$ cat src/rtl/vc_squash_drop_ctrl_if.sv
// Request/response control bundle for vc_squash_drop_ctrl. The master side is the
// environment (processor, memory and drop unit); the slave side is the controller.
interface vc_squash_drop_ctrl_if #(
    parameter int p_msg_nbits    = 1,
    parameter int p_max_inflight = 4
);
    localparam int c_cnt_nbits = $clog2(p_max_inflight + 1);

    logic                   squash;
    logic [p_msg_nbits-1:0] req_in_msg;
    logic                   req_in_val;
    logic                   req_in_rdy;
    logic [p_msg_nbits-1:0] req_out_msg;
    logic                   req_out_val;
    logic                   req_out_rdy;
    logic                   resp_go;
    logic                   drop;
    logic [c_cnt_nbits-1:0] inflight;
    logic                   err;

    modport master (
        output squash, req_in_msg, req_in_val, req_out_rdy, resp_go,
        input  req_in_rdy, req_out_msg, req_out_val, drop, inflight, err
    );

    modport slave (
        input  squash, req_in_msg, req_in_val, req_out_rdy, resp_go,
        output req_in_rdy, req_out_msg, req_out_val, drop, inflight, err
    );
endinterface

$ cat src/rtl/vc_squash_drop_ctrl.sv
// Tracks outstanding memory requests and, on a pipeline squash, tells the downstream
// drop unit how many in-flight responses to discard. Optional sticky underflow flag
// is built when VC_SQUASH_DROP_CTRL_ERR_EN is defined.
module vc_squash_drop_ctrl #(
    parameter int p_msg_nbits    = 1,
    parameter int p_max_inflight = 4
) (
    input  logic                  clk,
    input  logic                  reset,
    vc_squash_drop_ctrl_if.slave  ctrl
);
    localparam int c_cnt_nbits = $clog2(p_max_inflight + 1);

    localparam logic [c_cnt_nbits-1:0] c_cnt_one  = c_cnt_nbits'(1);
    localparam logic [c_cnt_nbits-1:0] c_cnt_zero = '0;
    localparam logic [c_cnt_nbits-1:0] c_cnt_max  = c_cnt_nbits'(p_max_inflight);

    logic [c_cnt_nbits-1:0] inflight_q;
    logic [c_cnt_nbits-1:0] inflight_n;
    logic [c_cnt_nbits-1:0] drop_cnt_q;
    logic [c_cnt_nbits-1:0] drop_cnt_n;
    logic [c_cnt_nbits-1:0] drop_load;
    logic                   full;
    logic                   req_go;
    logic                   resp_take;

    // Full comes from the registered count only, so a same-cycle response never unblocks.
    assign full = (inflight_q == c_cnt_max);

    assign ctrl.req_out_msg = ctrl.req_in_msg;
    assign ctrl.req_out_val = ctrl.req_in_val  && !full && !ctrl.squash;
    assign ctrl.req_in_rdy  = ctrl.req_out_rdy && !full && !ctrl.squash;

    assign req_go    = ctrl.req_out_val && ctrl.req_out_rdy;
    // A response with nothing outstanding is ignored by the counters so they cannot wrap.
    assign resp_take = ctrl.resp_go && (inflight_q != c_cnt_zero);

    always_comb begin
        inflight_n = inflight_q;
        if (req_go && !resp_take) begin
            inflight_n = inflight_q + c_cnt_one;
        end else if (resp_take && !req_go) begin
            inflight_n = inflight_q - c_cnt_one;
        end
    end

    // Squash snapshots what is still owed, less the response retiring this cycle.
    assign drop_load = resp_take ? (inflight_q - c_cnt_one) : inflight_q;

    always_comb begin
        drop_cnt_n = drop_cnt_q;
        if (ctrl.squash) begin
            drop_cnt_n = drop_load;
        end else if (ctrl.resp_go && (drop_cnt_q != c_cnt_zero)) begin
            drop_cnt_n = drop_cnt_q - c_cnt_one;
        end
    end

    always_ff @(posedge clk) begin
        if (!reset) begin
            inflight_q <= '0;
            drop_cnt_q <= '0;
        end else begin
            inflight_q <= inflight_n;
            drop_cnt_q <= drop_cnt_n;
        end
    end

    assign ctrl.inflight = inflight_q;
    assign ctrl.drop     = (drop_cnt_q != c_cnt_zero);

`ifdef VC_SQUASH_DROP_CTRL_ERR_EN
    logic err_q;

    always_ff @(posedge clk) begin
        if (!reset) begin
            err_q <= 1'b0;
        end else if (ctrl.resp_go && (inflight_q == c_cnt_zero)) begin
            err_q <= 1'b1;
        end
    end

    assign ctrl.err = err_q;
`else
    assign ctrl.err = 1'b0;
`endif

    a_drop_le_inflight : assert property (@(posedge clk) disable iff (!reset)
        drop_cnt_q <= inflight_q);

endmodule

$ cat src/flat_wrapper.sv
// flat-port wrapper written by rule: the top's interface ports become plain ports
module vc_squash_drop_ctrl_flat 
#(
    parameter int p_msg_nbits    = 1,
    parameter int p_max_inflight = 4
)
  (clk, reset, ctrl_squash, ctrl_req_in_msg, ctrl_req_in_val, ctrl_req_out_rdy, ctrl_resp_go, ctrl_req_in_rdy, ctrl_req_out_msg, ctrl_req_out_val, ctrl_drop, ctrl_inflight, ctrl_err);
  vc_squash_drop_ctrl_if #(.p_msg_nbits(p_msg_nbits), .p_max_inflight(p_max_inflight)) ctrl_i ();
  input  logic clk;
  input  logic reset;
  input wire logic [$bits(ctrl_i.squash)-1:0] ctrl_squash;
  input wire logic [$bits(ctrl_i.req_in_msg)-1:0] ctrl_req_in_msg;
  input wire logic [$bits(ctrl_i.req_in_val)-1:0] ctrl_req_in_val;
  input wire logic [$bits(ctrl_i.req_out_rdy)-1:0] ctrl_req_out_rdy;
  input wire logic [$bits(ctrl_i.resp_go)-1:0] ctrl_resp_go;
  output wire logic [$bits(ctrl_i.req_in_rdy)-1:0] ctrl_req_in_rdy;
  output wire logic [$bits(ctrl_i.req_out_msg)-1:0] ctrl_req_out_msg;
  output wire logic [$bits(ctrl_i.req_out_val)-1:0] ctrl_req_out_val;
  output wire logic [$bits(ctrl_i.drop)-1:0] ctrl_drop;
  output wire logic [$bits(ctrl_i.inflight)-1:0] ctrl_inflight;
  output wire logic [$bits(ctrl_i.err)-1:0] ctrl_err;
  assign ctrl_i.squash = ctrl_squash;
  assign ctrl_i.req_in_msg = ctrl_req_in_msg;
  assign ctrl_i.req_in_val = ctrl_req_in_val;
  assign ctrl_i.req_out_rdy = ctrl_req_out_rdy;
  assign ctrl_i.resp_go = ctrl_resp_go;
  assign ctrl_req_in_rdy = ctrl_i.req_in_rdy;
  assign ctrl_req_out_msg = ctrl_i.req_out_msg;
  assign ctrl_req_out_val = ctrl_i.req_out_val;
  assign ctrl_drop = ctrl_i.drop;
  assign ctrl_inflight = ctrl_i.inflight;
  assign ctrl_err = ctrl_i.err;
  vc_squash_drop_ctrl #(.p_msg_nbits(p_msg_nbits), .p_max_inflight(p_max_inflight)) u_core (.clk(clk), .reset(reset), .ctrl(ctrl_i));
endmodule
$ cat config.mk
export PLATFORM = asap7
export DESIGN_NAME = vc_squash_drop_ctrl_flat
export DESIGN_NICKNAME = d
export VERILOG_FILES = /design/src/rtl/vc_squash_drop_ctrl_if.sv /design/src/rtl/vc_squash_drop_ctrl.sv /design/src/flat_wrapper.sv
export SDC_FILE = /design/constraint.sdc
export NUM_CORES = 1
export LEC_CHECK = 0
export BUFFER_PORTS_ARGS = -buffer_cell BUFx2_ASAP7_75t_R
export CORE_AREA = 1 1 5.1 5.3
export CORNER = TC
export DETAILED_ROUTE_END_ITERATION = 8
export DIE_AREA = 0 0 6.1 6.3
export PLACE_DENSITY = 0.79
export SYNTH_ARGS = -nofsm -noshare
export SYNTH_HDL_FRONTEND = slang
export SYNTH_SLANG_ARGS = --single-unit
export TNS_END_PERCENT = 100
$ cat constraint.sdc
# times in ps, capacitances in fF
create_clock -name clk -period 230 [get_ports clk]
set_input_delay 23 -clock clk [delete_from_list [all_inputs] [get_ports clk]]
set_output_delay 23 -clock clk [all_outputs]
set_load 0.5 [all_outputs]
## Yosys cells after proc, flatten, opt, wreduce, memory -nomap -nowiden

Cells that the tools add are included.

- Flip-flop bits (word level): 6
- Output and inout bits: 8

- Reduce and logical (&&, ||, !) cells: 17
- Equal/unequal tests: 1
- $add $sub $neg: 3
- Multiplexer cells: 5

Operators with widths:

| kind | number |
|---|---|
| 2-to-1 mux 3 bit | 5 |
| logical AND 1 bit | 9 |
| nonzero test 3 bit | 2 |
| subtractor 3 x 1 -> 3 bit, second input constant | 2 |
| logical NOT 1 bit | 4 |
| nonzero test 2 bit | 2 |
| adder 3 x 1 -> 3 bit, second input constant | 1 |
| == test 3 bit, second input constant | 1 |

## Logic depth before layout (Yosys ltp)

Gate-level depths: netlist of the first run.

- Depth in word-level cells: 9
- Mapped depth: 5

## Least setup slack after synthesis of the first run

No wires, ideal clock.

- Path kind: reg2reg
- Start point: register u_core.inflight_q[1] (netlist: u_core.ctrl.inflight[1])
- End point: register u_core.inflight_q[0] (netlist: u_core.ctrl.inflight[0])
- Library setup time: 20.1 ps
- Data required time: 209.9 ps
- Arrival: 162.0 ps
- Cell stages (with the launch flop): 6
- Slack: 47.9 ps
- Clock period less this slack: 182.1 ps
- Cell sequence: DFFHQNx1 > BUFx6f > INVx4 > OR3x1 > NAND3x1 > AND3x2

- Longest elaborated chain between the ends: 8
- Elaborated cells on any way between the ends: 13
- Those cells by class: eq/ne (1); mux (1); reduce/logical (11)

RTL lines:

| what | line | RTL |
|---|---|---|
| start, declared | vc_squash_drop_ctrl.sv:18 | `logic [c_cnt_nbits-1:0] inflight_q;` |
| start signal, assigned | vc_squash_drop_ctrl.sv:64 | `inflight_q <= inflight_n;` |
| == test 3 bit | vc_squash_drop_ctrl.sv:28 | `assign full = (inflight_q == c_cnt_max);` |
| logical NOT 1 bit | vc_squash_drop_ctrl.sv:31 | `assign ctrl.req_out_val = ctrl.req_in_val && !full && !ctrl.squash;` |
| logical AND 1 bit (2 in a row) | vc_squash_drop_ctrl.sv:31 |  |
| logical AND 1 bit | vc_squash_drop_ctrl.sv:34 | `assign req_go = ctrl.req_out_val && ctrl.req_out_rdy;` |
| logical NOT 1 bit | vc_squash_drop_ctrl.sv:42 | `end else if (resp_take && !req_go) begin` |
| logical AND 1 bit | vc_squash_drop_ctrl.sv:42 |  |
| nonzero test 2 bit (no line) | -- |  |

Several ways; a longest one is shown, not always the timed one.
A chain may end at the register's enable or synchronous reset.

## Worst setup path in the final report of the first run

- Start point: register u_core.inflight_q[1] (netlist: u_core.ctrl.inflight[1])
- End point: output port ctrl_req_out_val

- Longest elaborated chain between the ends: 4

RTL lines:

| what | line | RTL |
|---|---|---|
| == test 3 bit | vc_squash_drop_ctrl.sv:28 |  |
| logical NOT 1 bit | vc_squash_drop_ctrl.sv:31 |  |
| logical AND 1 bit (2 in a row) | vc_squash_drop_ctrl.sv:31 |  |
| end, declared | flat_wrapper.sv:18 | `output wire logic [$bits(ctrl_i.req_out_val)-1:0] ctrl_req_out_val;` |

No other way between the ends.

==> impl_metrics.tcl, run 1 <==
set metrics [dict create \
    top_level_ports 15 \
    routedWlPerCell_um 1.18 \
    clock.fmax_mhz 4670 \
    irDropWorstVdd_mv 1.82 \
    syn_nets 68 \
    r2r_setup_slack_ps 25 \
    crit_family "flip-flops" \
    reg2reg_from "u_core.ctrl.inflight[1]$_SDFFE_PN0P_" \
    path_cells "INVx4, OR3x1, AND3x1, BUFx2" \
    p_leak_nw 7.41 \
    crit_path_max_fanout 4 \
    first_global_vias 527 \
    clock_latency_ps 35 \
    final_common_cell "BUFx2" \
    status "finished, final reports clean" \
    drc 0 \
    grt.overflow.total 0 \
    cts_buffer_depth 2 \
    yosysWarnings 1 \
    dr.pass1.iters 2 \
    yosysSeqAreaShare 0.246 \
    synthesis.area_um2 7.10 \
    area_delta_synth_final_pct 19.3 \
    grt_max_degree 12 \
    final_cell_mix "BUFx2 (14), OR3x1 (7), AND3x1 (6), INVx1 (5)" \
    cts_root_buffer "BUFx2" \
    worst_pin_slew_ps 69.6 \
    fin_crit_ps 214 \
    fill_cells 108 \
    cts.htree.levels 1 \
    slew_viol_final 0 \
    grt_pass1_wl_um 204 \
    cap_violations 0 \
    worst_path_max_delay_cell "DFFHQNx2" \
    first_iter_violations 3 \
    die_width_um 6.10 \
    max_stage_delay_ps 64 \
    ant_nets 0 \
    cts_tree "built" \
    fin_setup_tns_ps 0 \
    rows 15 \
    setup_viol 0 \
    timing.hold.ws_ps 10.7 \
    nets 80 \
    start_util 0.433 \
    fin_crit_sh 0.932 \
    vias_per_cell 5.50 \
    grt.total_usage 0.0423 \
    finClkSkew_ps 1.49 \
    arrival_ps 191 \
    rsz0062_at_grt "no" \
    drive_gt1_frac 0.465 \
    io_buffer_count 11 \
    ys_types 25 \
    path_clk_slew_ps 13 \
    relSlewSlack 0.783 \
    hold_viol 0 \
    endpoint_kind "output pin" \
    cp-startpoint "u_core.ctrl.inflight[1]$_SDFFE_PN0P_" \
    cts_hold_buf 0 \
    syn_avg_cell_area_um2 0.116 \
    hp-class "in -> reg" \
    netlist_instances 61 \
    gp_congestion 0.489 \
    hold_start "reset" \
    n_antenna_cell 0 \
    cts.sinks 6 \
    synth-seq-cells 6 \
    drt-total-wl_um 119 \
    die_y_um 6.30 \
    coreArea_um2 16.4 \
    cts_made_buffers 3 \
    p_per_area_mw_per_mm2 9280 \
    cp-start-kind "flip-flop" \
    crit_type "reg -> out" \
    crit_required_ps 207 \
    vias 555 \
    die_area_um2 38.4 \
    place_hpwl_um 91.2 \
    cp_num_buf_inv 2 \
]
[power by group]
| part | switching (mW) | leakage (nW) | internal, mW |
|---|---|---|---|
| combinational | 0.00942 | 5.77 | 0.00989 |
| clock | 0.0107 | 0.205 | 0.0132 |
| sequential | 0.00225 | 1.44 | 0.0331 |
| total | 0.0224 | 7.41 | 0.0562 |
[final cells by class]
cell class | count | area, um2 | share of cell area
repair buffers | 14 | 1.06 | 0.126
flip-flops and latches | 6 | 1.78 | 0.210
tie cells | 1 | 0.0437 | 0.00516
well taps | 30 | 0.875 | 0.103
clock buffers | 3 | 0.219 | 0.0258
multi-input cells | 38 | 3.99 | 0.472
inverters | 9 | 0.496 | 0.0585
[cell usage after synthesis, drive strengths merged]
master  instances  area (um2)
INV             9       0.496
AND3            7       0.627
BUF             7       0.816
OR3             7       0.612
DFFHQN          6        1.75
AND4            4       0.437
AOI21           4       0.467
OA211           3       0.350
AND2            2       0.175
AO21            2       0.175
NAND3           2       0.452
OAI21           2       0.233
OR4             2       0.204
NAND2           1      0.0875
NOR2            1      0.0875
OR2             1      0.0875
TIELO           1      0.0437
[sequential cells by signal (all words and copies together) (netlist names)]
name and cells:
u_core.ctrl.inflight 3, u_core.drop_cnt_q 3
[path summary, 6_finish.rpt]
path,endpoint,cells past startpoint
max,ctrl_req_out_val,4
min,u_core.ctrl.inflight[1]$_SDFFE_PN0P_,2
max reg2reg,u_core.ctrl.inflight[0]$_SDFFE_PN0P_,5
min reg2reg,u_core.drop_cnt_q[2]$_SDFFE_PN0P_,2
[worst register-to-register path: cells and delay by family, from the launching register on]
kind,cells,stage delay (ps)
DFF,1,67
buffers and inverters,1,32
AOI/OAI and AO/OA,2,41
and+or+nand+nor,2,52
[cells by family after synthesis]
group / share of synthesized area
simple gates: 0.390
flops: 0.246
compound gates: 0.172
other cells: 0.00616
buf+inv: 0.185
[metal layers]
layer  global-route usage  wire (um)
M7                      0          0
M2                 0.0779         40
M3                 0.0806         59
M4                 0.0172         11
M5                 0.0326          8
M6                      0          0
[metrics by stage]
| stage | power (mW) | setup slack [ps] | cell area, um2 | utilization | std cells |
|---|---|---|---|---|---|
| finish | 0.0786 | 15.7 | 8.47 | 0.516 | 101 |
| global route | 0.0818 | 8.57 | 8.47 | 0.516 | 101 |
| CTS | 0.0791 | 14.7 | 8.47 | 0.516 | 101 |
| detailed placement | 0.0544 | 24.0 | 8.05 | 0.491 | 96 |
| global placement | 0.0542 | 26.7 | 8.05 | 0.491 | 96 |
| floorplan | 0.0527 | 47.9 | 7.10 | - | 61 |
[what timing repair did]
item                                    CTS  global route
setup buffers                             2             0
gates resized for setup                   2             0
endpoints found under the setup margin    2             0
No activity file was read; power rests on OpenSTA's default activity.
==> run 2, diff against run 1 <==
--- a/config.mk
+++ b/config.mk
@@ -6,11 +6,13 @@
 export NUM_CORES = 1
 export LEC_CHECK = 0
 export BUFFER_PORTS_ARGS = -buffer_cell BUFx2_ASAP7_75t_R
-export CORE_AREA = 1 1 5.1 5.3
+export CELL_PAD_IN_SITES_DETAIL_PLACEMENT = 1
+export CELL_PAD_IN_SITES_GLOBAL_PLACEMENT = 1
+export CORE_MARGIN = 1
+export CORE_UTILIZATION = 38
 export CORNER = TC
 export DETAILED_ROUTE_END_ITERATION = 8
-export DIE_AREA = 0 0 6.1 6.3
-export PLACE_DENSITY = 0.79
+export PLACE_DENSITY = 0.86
 export SYNTH_ARGS = -nofsm -noshare
 export SYNTH_HDL_FRONTEND = slang
 export SYNTH_SLANG_ARGS = --single-unit
==> run 2 against run 1 <==
Compared with the run above: final cell count rose by 0.99%; maximum frequency shrank 2.8%; non-clock buffer count increased by 1; register-to-register slack better by 3 ps; design area up 1.0%; flip-flop and latch count is the same; utilization shrank 2.1 points; sequential power is essentially flat; clock power increased by 2%; hold slack better by 0.47 ps; clock-buffer cell count is the same; clock skew fell by 0.29 ps; critical path type unchanged; critical endpoint is now ctrl_req_in_rdy; largest power group unchanged.
==> impl_metrics.tcl, run 2 (same netlist as run 1, synthesis figures left out) <==
set metrics [dict create \
    status "finished, final reports clean" \
    fin_setup_tns_ps 0 \
    cts.htree.levels 1 \
    final_common_cell "BUFx2" \
    p_per_area_mw_per_mm2 9300 \
    hp-class "in -> reg" \
    relSlewSlack 0.769 \
    max_stage_delay_ps 67 \
    drive_gt1_frac 0.472 \
    setup_viol 0 \
    grt_pass1_wl_um 242 \
    drt-total-wl_um 138 \
    n_antenna_cell 0 \
    p_clk_frac 0.305 \
    p_int_mw 0.0566 \
    wl_m3_um 66 \
    switchingPower_mw 0.0230 \
    m2_length_um 55 \
    die_width_um 6.32 \
    crit_family "flip-flops" \
    vias 561 \
    die_y_um 6.32 \
    start_util 0.411 \
    power_mw 0.0796 \
    crit_required_ps 207 \
    irDropWorstVdd_mv 2.27 \
    cts_root_buffer "BUFx2" \
    cts_made_buffers 3 \
    utilization 0.495 \
    clock.fmax_mhz 4530 \
    vias_per_cell 5.50 \
    wl_m4_um 10 \
    die_area_um2 40.0 \
    fin_ws_ps 9.38 \
    cap_violations 0 \
    p_seq_frac 0.448 \
    grt.overflow.total 0 \
    fin_crit_ps 221 \
    slew_viol_final 0 \
    io_buffer_count 11 \
    rsz0062_at_grt "no" \
    grt.total_usage 0.0474 \
    dp_slack_ps 22.1 \
    finClkSkew_ps 1.20 \
    clock_latency_ps 36 \
    arrival_ps 198 \
    cp_num_buf_inv 2 \
    routedWlPerCell_um 1.35 \
    fin_crit_sh 0.959 \
    gp_congestion 0.480 \
    hold_viol 0 \
    place_hpwl_um 111 \
    ant_nets 0 \
    first_iter_violations 16 \
    p_leak_nw 7.58 \
    cts_buffer_depth 2 \
    path_clk_slew_ps 13 \
    final_cell_mix "BUFx2 (14), OR3x1 (7), AND3x1 (6), INVx1 (5)" \
    endpoint_kind "output pin" \
    dr.pass1.iters 2 \
    rows 15 \
    top_level_ports 15 \
    first_global_vias 550 \
    crit_path_max_fanout 5 \
    combPwrFrac 0.247 \
    cts.sinks 6 \
    area_delta_synth_final_pct 20.5 \
    switching_share 0.289 \
    worst_pin_slew_ps 74.0 \
    nets 81 \
    crit_type "reg -> out" \
    cts_tree "built" \
    cp-start-kind "flip-flop" \
    coreArea_um2 17.3 \
    path_cells "INVx3, OR3x1, AND3x1, BUFx2" \
    fill_cells 130 \
    grt_max_degree 12 \
    drc 0 \
    worst_path_max_delay_cell "DFFHQNx2" \
]
[run 2: cell types whose count changed in the layout (fill, tap and decap cells not counted), sizes merged]
cell / delta
BUF: +1
[run 2: worst paths after layout]
path	startpoint	endpoint	slack, ps	cells after the start
setup / recovery	u_core.ctrl.inflight[0]$_SDFFE_PN0P_	ctrl_req_in_rdy	9	4
hold / removal	reset	u_core.ctrl.inflight[1]$_SDFFE_PN0P_	11	2
setup reg to reg	u_core.ctrl.inflight[1]$_SDFFE_PN0P_	u_core.ctrl.inflight[0]$_SDFFE_PN0P_	28	5
hold reg to reg	u_core.drop_cnt_q[2]$_SDFFE_PN0P_	u_core.drop_cnt_q[2]$_SDFFE_PN0P_	81	2
[run 2: layout make-up]
type                            instances  area (um2)  area share
Multi-Input combinational cell         38        3.99       0.467
Sequential cell                         6        1.78       0.208
Timing Repair Buffer                   15        1.15       0.135
Tap cell                               30       0.875       0.102
Inverter                                9       0.496      0.0579
Clock buffer                            3       0.219      0.0256
Tie cell                                1      0.0437     0.00511
[run 2: through the flow]
| stage | instance area [um2] | instances | hold slack (ps) |
|---|---|---|---|
| global route | 8.56 | 102 | 9.18 |
| global placement | 8.14 | 97 | 46.0 |
| CTS | 8.47 | 101 | 10.2 |
| finish | 8.56 | 102 | 11.1 |
| floorplan | 7.10 | 61 | 25.1 |
| detailed placement | 8.14 | 97 | 46.0 |
[run 2: power by group through the flow]
stage	logic (mW)	clock network, mW	registers [mW]
6_report	0.0197	0.0243	0.0356
5_1_grt	0.0208	0.0263	0.0357
4_1_cts	0.0192	0.0246	0.0357
3_5_place_dp	0.0180	0	0.0371
3_3_place_gp	0.0177	0	0.0370
2_1_floorplan	0.0180	0	0.0347
[run 2: repair_timing]
action,4_1_cts,5_1_grt
hold buffers,0,0
endpoints found under the setup margin,2,2
setup buffers,1,1
gates resized for setup,2,0
pin swaps,0,0
[run 2: metal layers]
layer,part of all wire,global-route usage
M7,0,0
M2,0.40,0.0997
M5,0.036,0.0242
M4,0.072,0.0206
M3,0.48,0.0884
M6,0,0
==> run 3, diff against run 2 <==
--- a/config.mk
+++ b/config.mk
@@ -8,11 +8,13 @@
 export BUFFER_PORTS_ARGS = -buffer_cell BUFx2_ASAP7_75t_R
 export CELL_PAD_IN_SITES_DETAIL_PLACEMENT = 1
 export CELL_PAD_IN_SITES_GLOBAL_PLACEMENT = 1
+export CORE_ASPECT_RATIO = 0.8
 export CORE_MARGIN = 1
-export CORE_UTILIZATION = 38
+export CORE_UTILIZATION = 34
 export CORNER = TC
 export DETAILED_ROUTE_END_ITERATION = 8
-export PLACE_DENSITY = 0.86
+export PLACE_DENSITY = 0.82
+export SETUP_SLACK_MARGIN = 15.0
 export SYNTH_ARGS = -nofsm -noshare
 export SYNTH_HDL_FRONTEND = slang
 export SYNTH_SLANG_ARGS = --single-unit
==> constraint.sdc (replaced) <==
# times in ps, capacitances in fF
create_clock -name clk -period 200 [get_ports clk]
set_input_delay 20 -clock clk [delete_from_list [all_inputs] [get_ports clk]]
set_output_delay 20 -clock clk [all_outputs]
set_load 0.5 [all_outputs]
==> run 3 against run 2 <==
Compared with the run above: the flow now finishes with violations (negative setup slack); register-to-register slack worse by 32 ps; setup slack lost 17 ps; flip-flop and latch count is the same; utilization fell by 0.45 points; via count increased by 1.6%; critical path depth up 1; non-clock buffer count grew 6; largest cell class unchanged; largest power group unchanged; highest routed layer unchanged.
==> impl_metrics.tcl, run 3 (same netlist as run 1, synthesis figures left out) <==
set metrics [dict create \
    crit_required_ps 180 \
    first_global_vias 575 \
    fin_setup_tns_ps -18.9 \
    cts_made_buffers 3 \
    status "finished with violations" \
    setup_viol 3 \
    vias_per_cell 5.38 \
    cts_hold_buf 0 \
    die_y_um 6.09 \
    clock.fmax_mhz 4810 \
    final_cell_mix "BUFx2 (11), BUFx3 (9), OR3x1 (7), AND3x1 (5), INVx1 (5)" \
    first_iter_violations 3 \
    grt.total_usage 0.0458 \
    placed_area_um2 8.22 \
    area_delta_synth_final_pct 32.7 \
    drt-total-wl_um 156 \
    crit_type "reg -> out" \
    finalNonFillerCells 106 \
    arrival_ps 188 \
    endpoint_kind "output pin" \
    cts_tree "built" \
    relSlewSlack 0.818 \
    drive_gt1_frac 0.526 \
    rsz0062_at_grt "yes" \
    clock_latency_ps 36 \
    cts_buffer_depth 2 \
    n_antenna_cell 0 \
    irDropWorstVdd_mv 2.13 \
    cts.htree.levels 1 \
    fin_ws_ps -7.92 \
    grt_max_degree 12 \
    hold_viol 0 \
    rows 14 \
    dr.pass1.iters 2 \
    nets 87 \
    gp_congestion 0.495 \
    start_util 0.370 \
    final_area_um2 9.42 \
    routedWlPerCell_um 1.47 \
    finClkSkew_ps 1.29 \
    path_clk_slew_ps 13 \
    crit_path_max_fanout 3 \
    coreArea_um2 19.2 \
    power_mw 0.0975 \
    place_hpwl_um 113 \
    grt_pass1_wl_um 242 \
    timing.hold.ws_ps 8.18 \
    die_width_um 7.11 \
    ant_nets 0 \
    p_per_area_mw_per_mm2 10400 \
    worst_pin_slew_ps 58.2 \
    slew_viol_final 0 \
    cts_root_buffer "BUFx2" \
    dpl.cell_count 96 \
    cts.sinks 6 \
    fin_crit_ps 208 \
    io_buffer_count 11 \
    final_common_cell "BUFx2" \
    cap_violations 0 \
    violations "negative setup slack" \
    top_level_ports 15 \
    grt.overflow.total 0 \
    die_area_um2 43.3 \
    drc 0 \
    vias 570 \
    cp-start-kind "flip-flop" \
    fin_crit_sh 1.04 \
    p_leak_nw 9.58 \
    hp-class "in -> reg" \
]
## run 3: cell types whose count changed in the layout (fill, tap and decap cells not counted), sizes merged
cell / delta
BUF: +6
## run 3: cell type report
class | count | area [um2]
Fill cell | 147 | 9.77
Tap cell | 28 | 0.816
Inverter | 9 | 0.496
Sequential cell | 6 | 1.78
Tie cell | 1 | 0.0437
Clock buffer | 3 | 0.219
Multi-Input combinational cell | 38 | 4.11
Timing Repair Buffer | 21 | 1.95
## run 3: what timing repair did
action                                  in CTS  in global routing
endpoints found under the setup margin       6                  9
setup buffers                                4                  3
resized for setup                            6                  4
pin swaps                                    3                  2
## run 3: power breakdown
part,internal [mW],leakage (nW),total (mW),switching [mW]
clock,0.0152,0.205,0.0278,0.0126
combinational,0.0165,7.94,0.0293,0.0128
sequential,0.0381,1.44,0.0404,0.00234
## run 3: worst max-delay path, stage by stage, from the launching register on
cell      delay, ps
DFFHQNx1         53
BUFx6f           21
INVx4             6
OR3x1            33
AND3x1           21
BUFx3            17
## run 3: metrics by stage
| stage | util | setup WS (ps) |
|---|---|---|
| 2_1_floorplan | - | 17.9 |
| 3_3_place_gp | 0.429 | 7.70 |
| 3_5_place_dp | 0.429 | 5.07 |
| 4_1_cts | 0.466 | -7.42 |
| 5_1_grt | 0.491 | -13.1 |
| 6_report | 0.491 | -7.92 |
## run 3: final timing paths
kind                                   startpoint                                    to  slack [ps]  cells past startpoint
min reg2reg     u_core.drop_cnt_q[2]$_SDFFE_PN0P_     u_core.drop_cnt_q[2]$_SDFFE_PN0P_          81                      2
min                                         reset  u_core.ctrl.inflight[0]$_SDFFE_PN0P_           8                      2
max          u_core.ctrl.inflight[1]$_SDFFE_PN0P_                      ctrl_req_out_val          -8                      5
max reg2reg  u_core.ctrl.inflight[1]$_SDFFE_PN0P_  u_core.ctrl.inflight[0]$_SDFFE_PN0P_          -4                      6
## run 3: layer usage
| layer | part of all wire | up-vias | GRT usage | wire [um] |
|---|---|---|---|---|
| M7 | 0 | - | 0 | 0 |
| M6 | 0 | 0 | 0 | 0 |
| M5 | 0.051 | 0 | 0.0313 | 8 |
| M4 | 0.10 | 7 | 0.0231 | 16 |
| M3 | 0.44 | 26 | 0.0813 | 69 |
| M2 | 0.40 | 297 | 0.0911 | 62 |
| M1 | - | 240 | - | - |
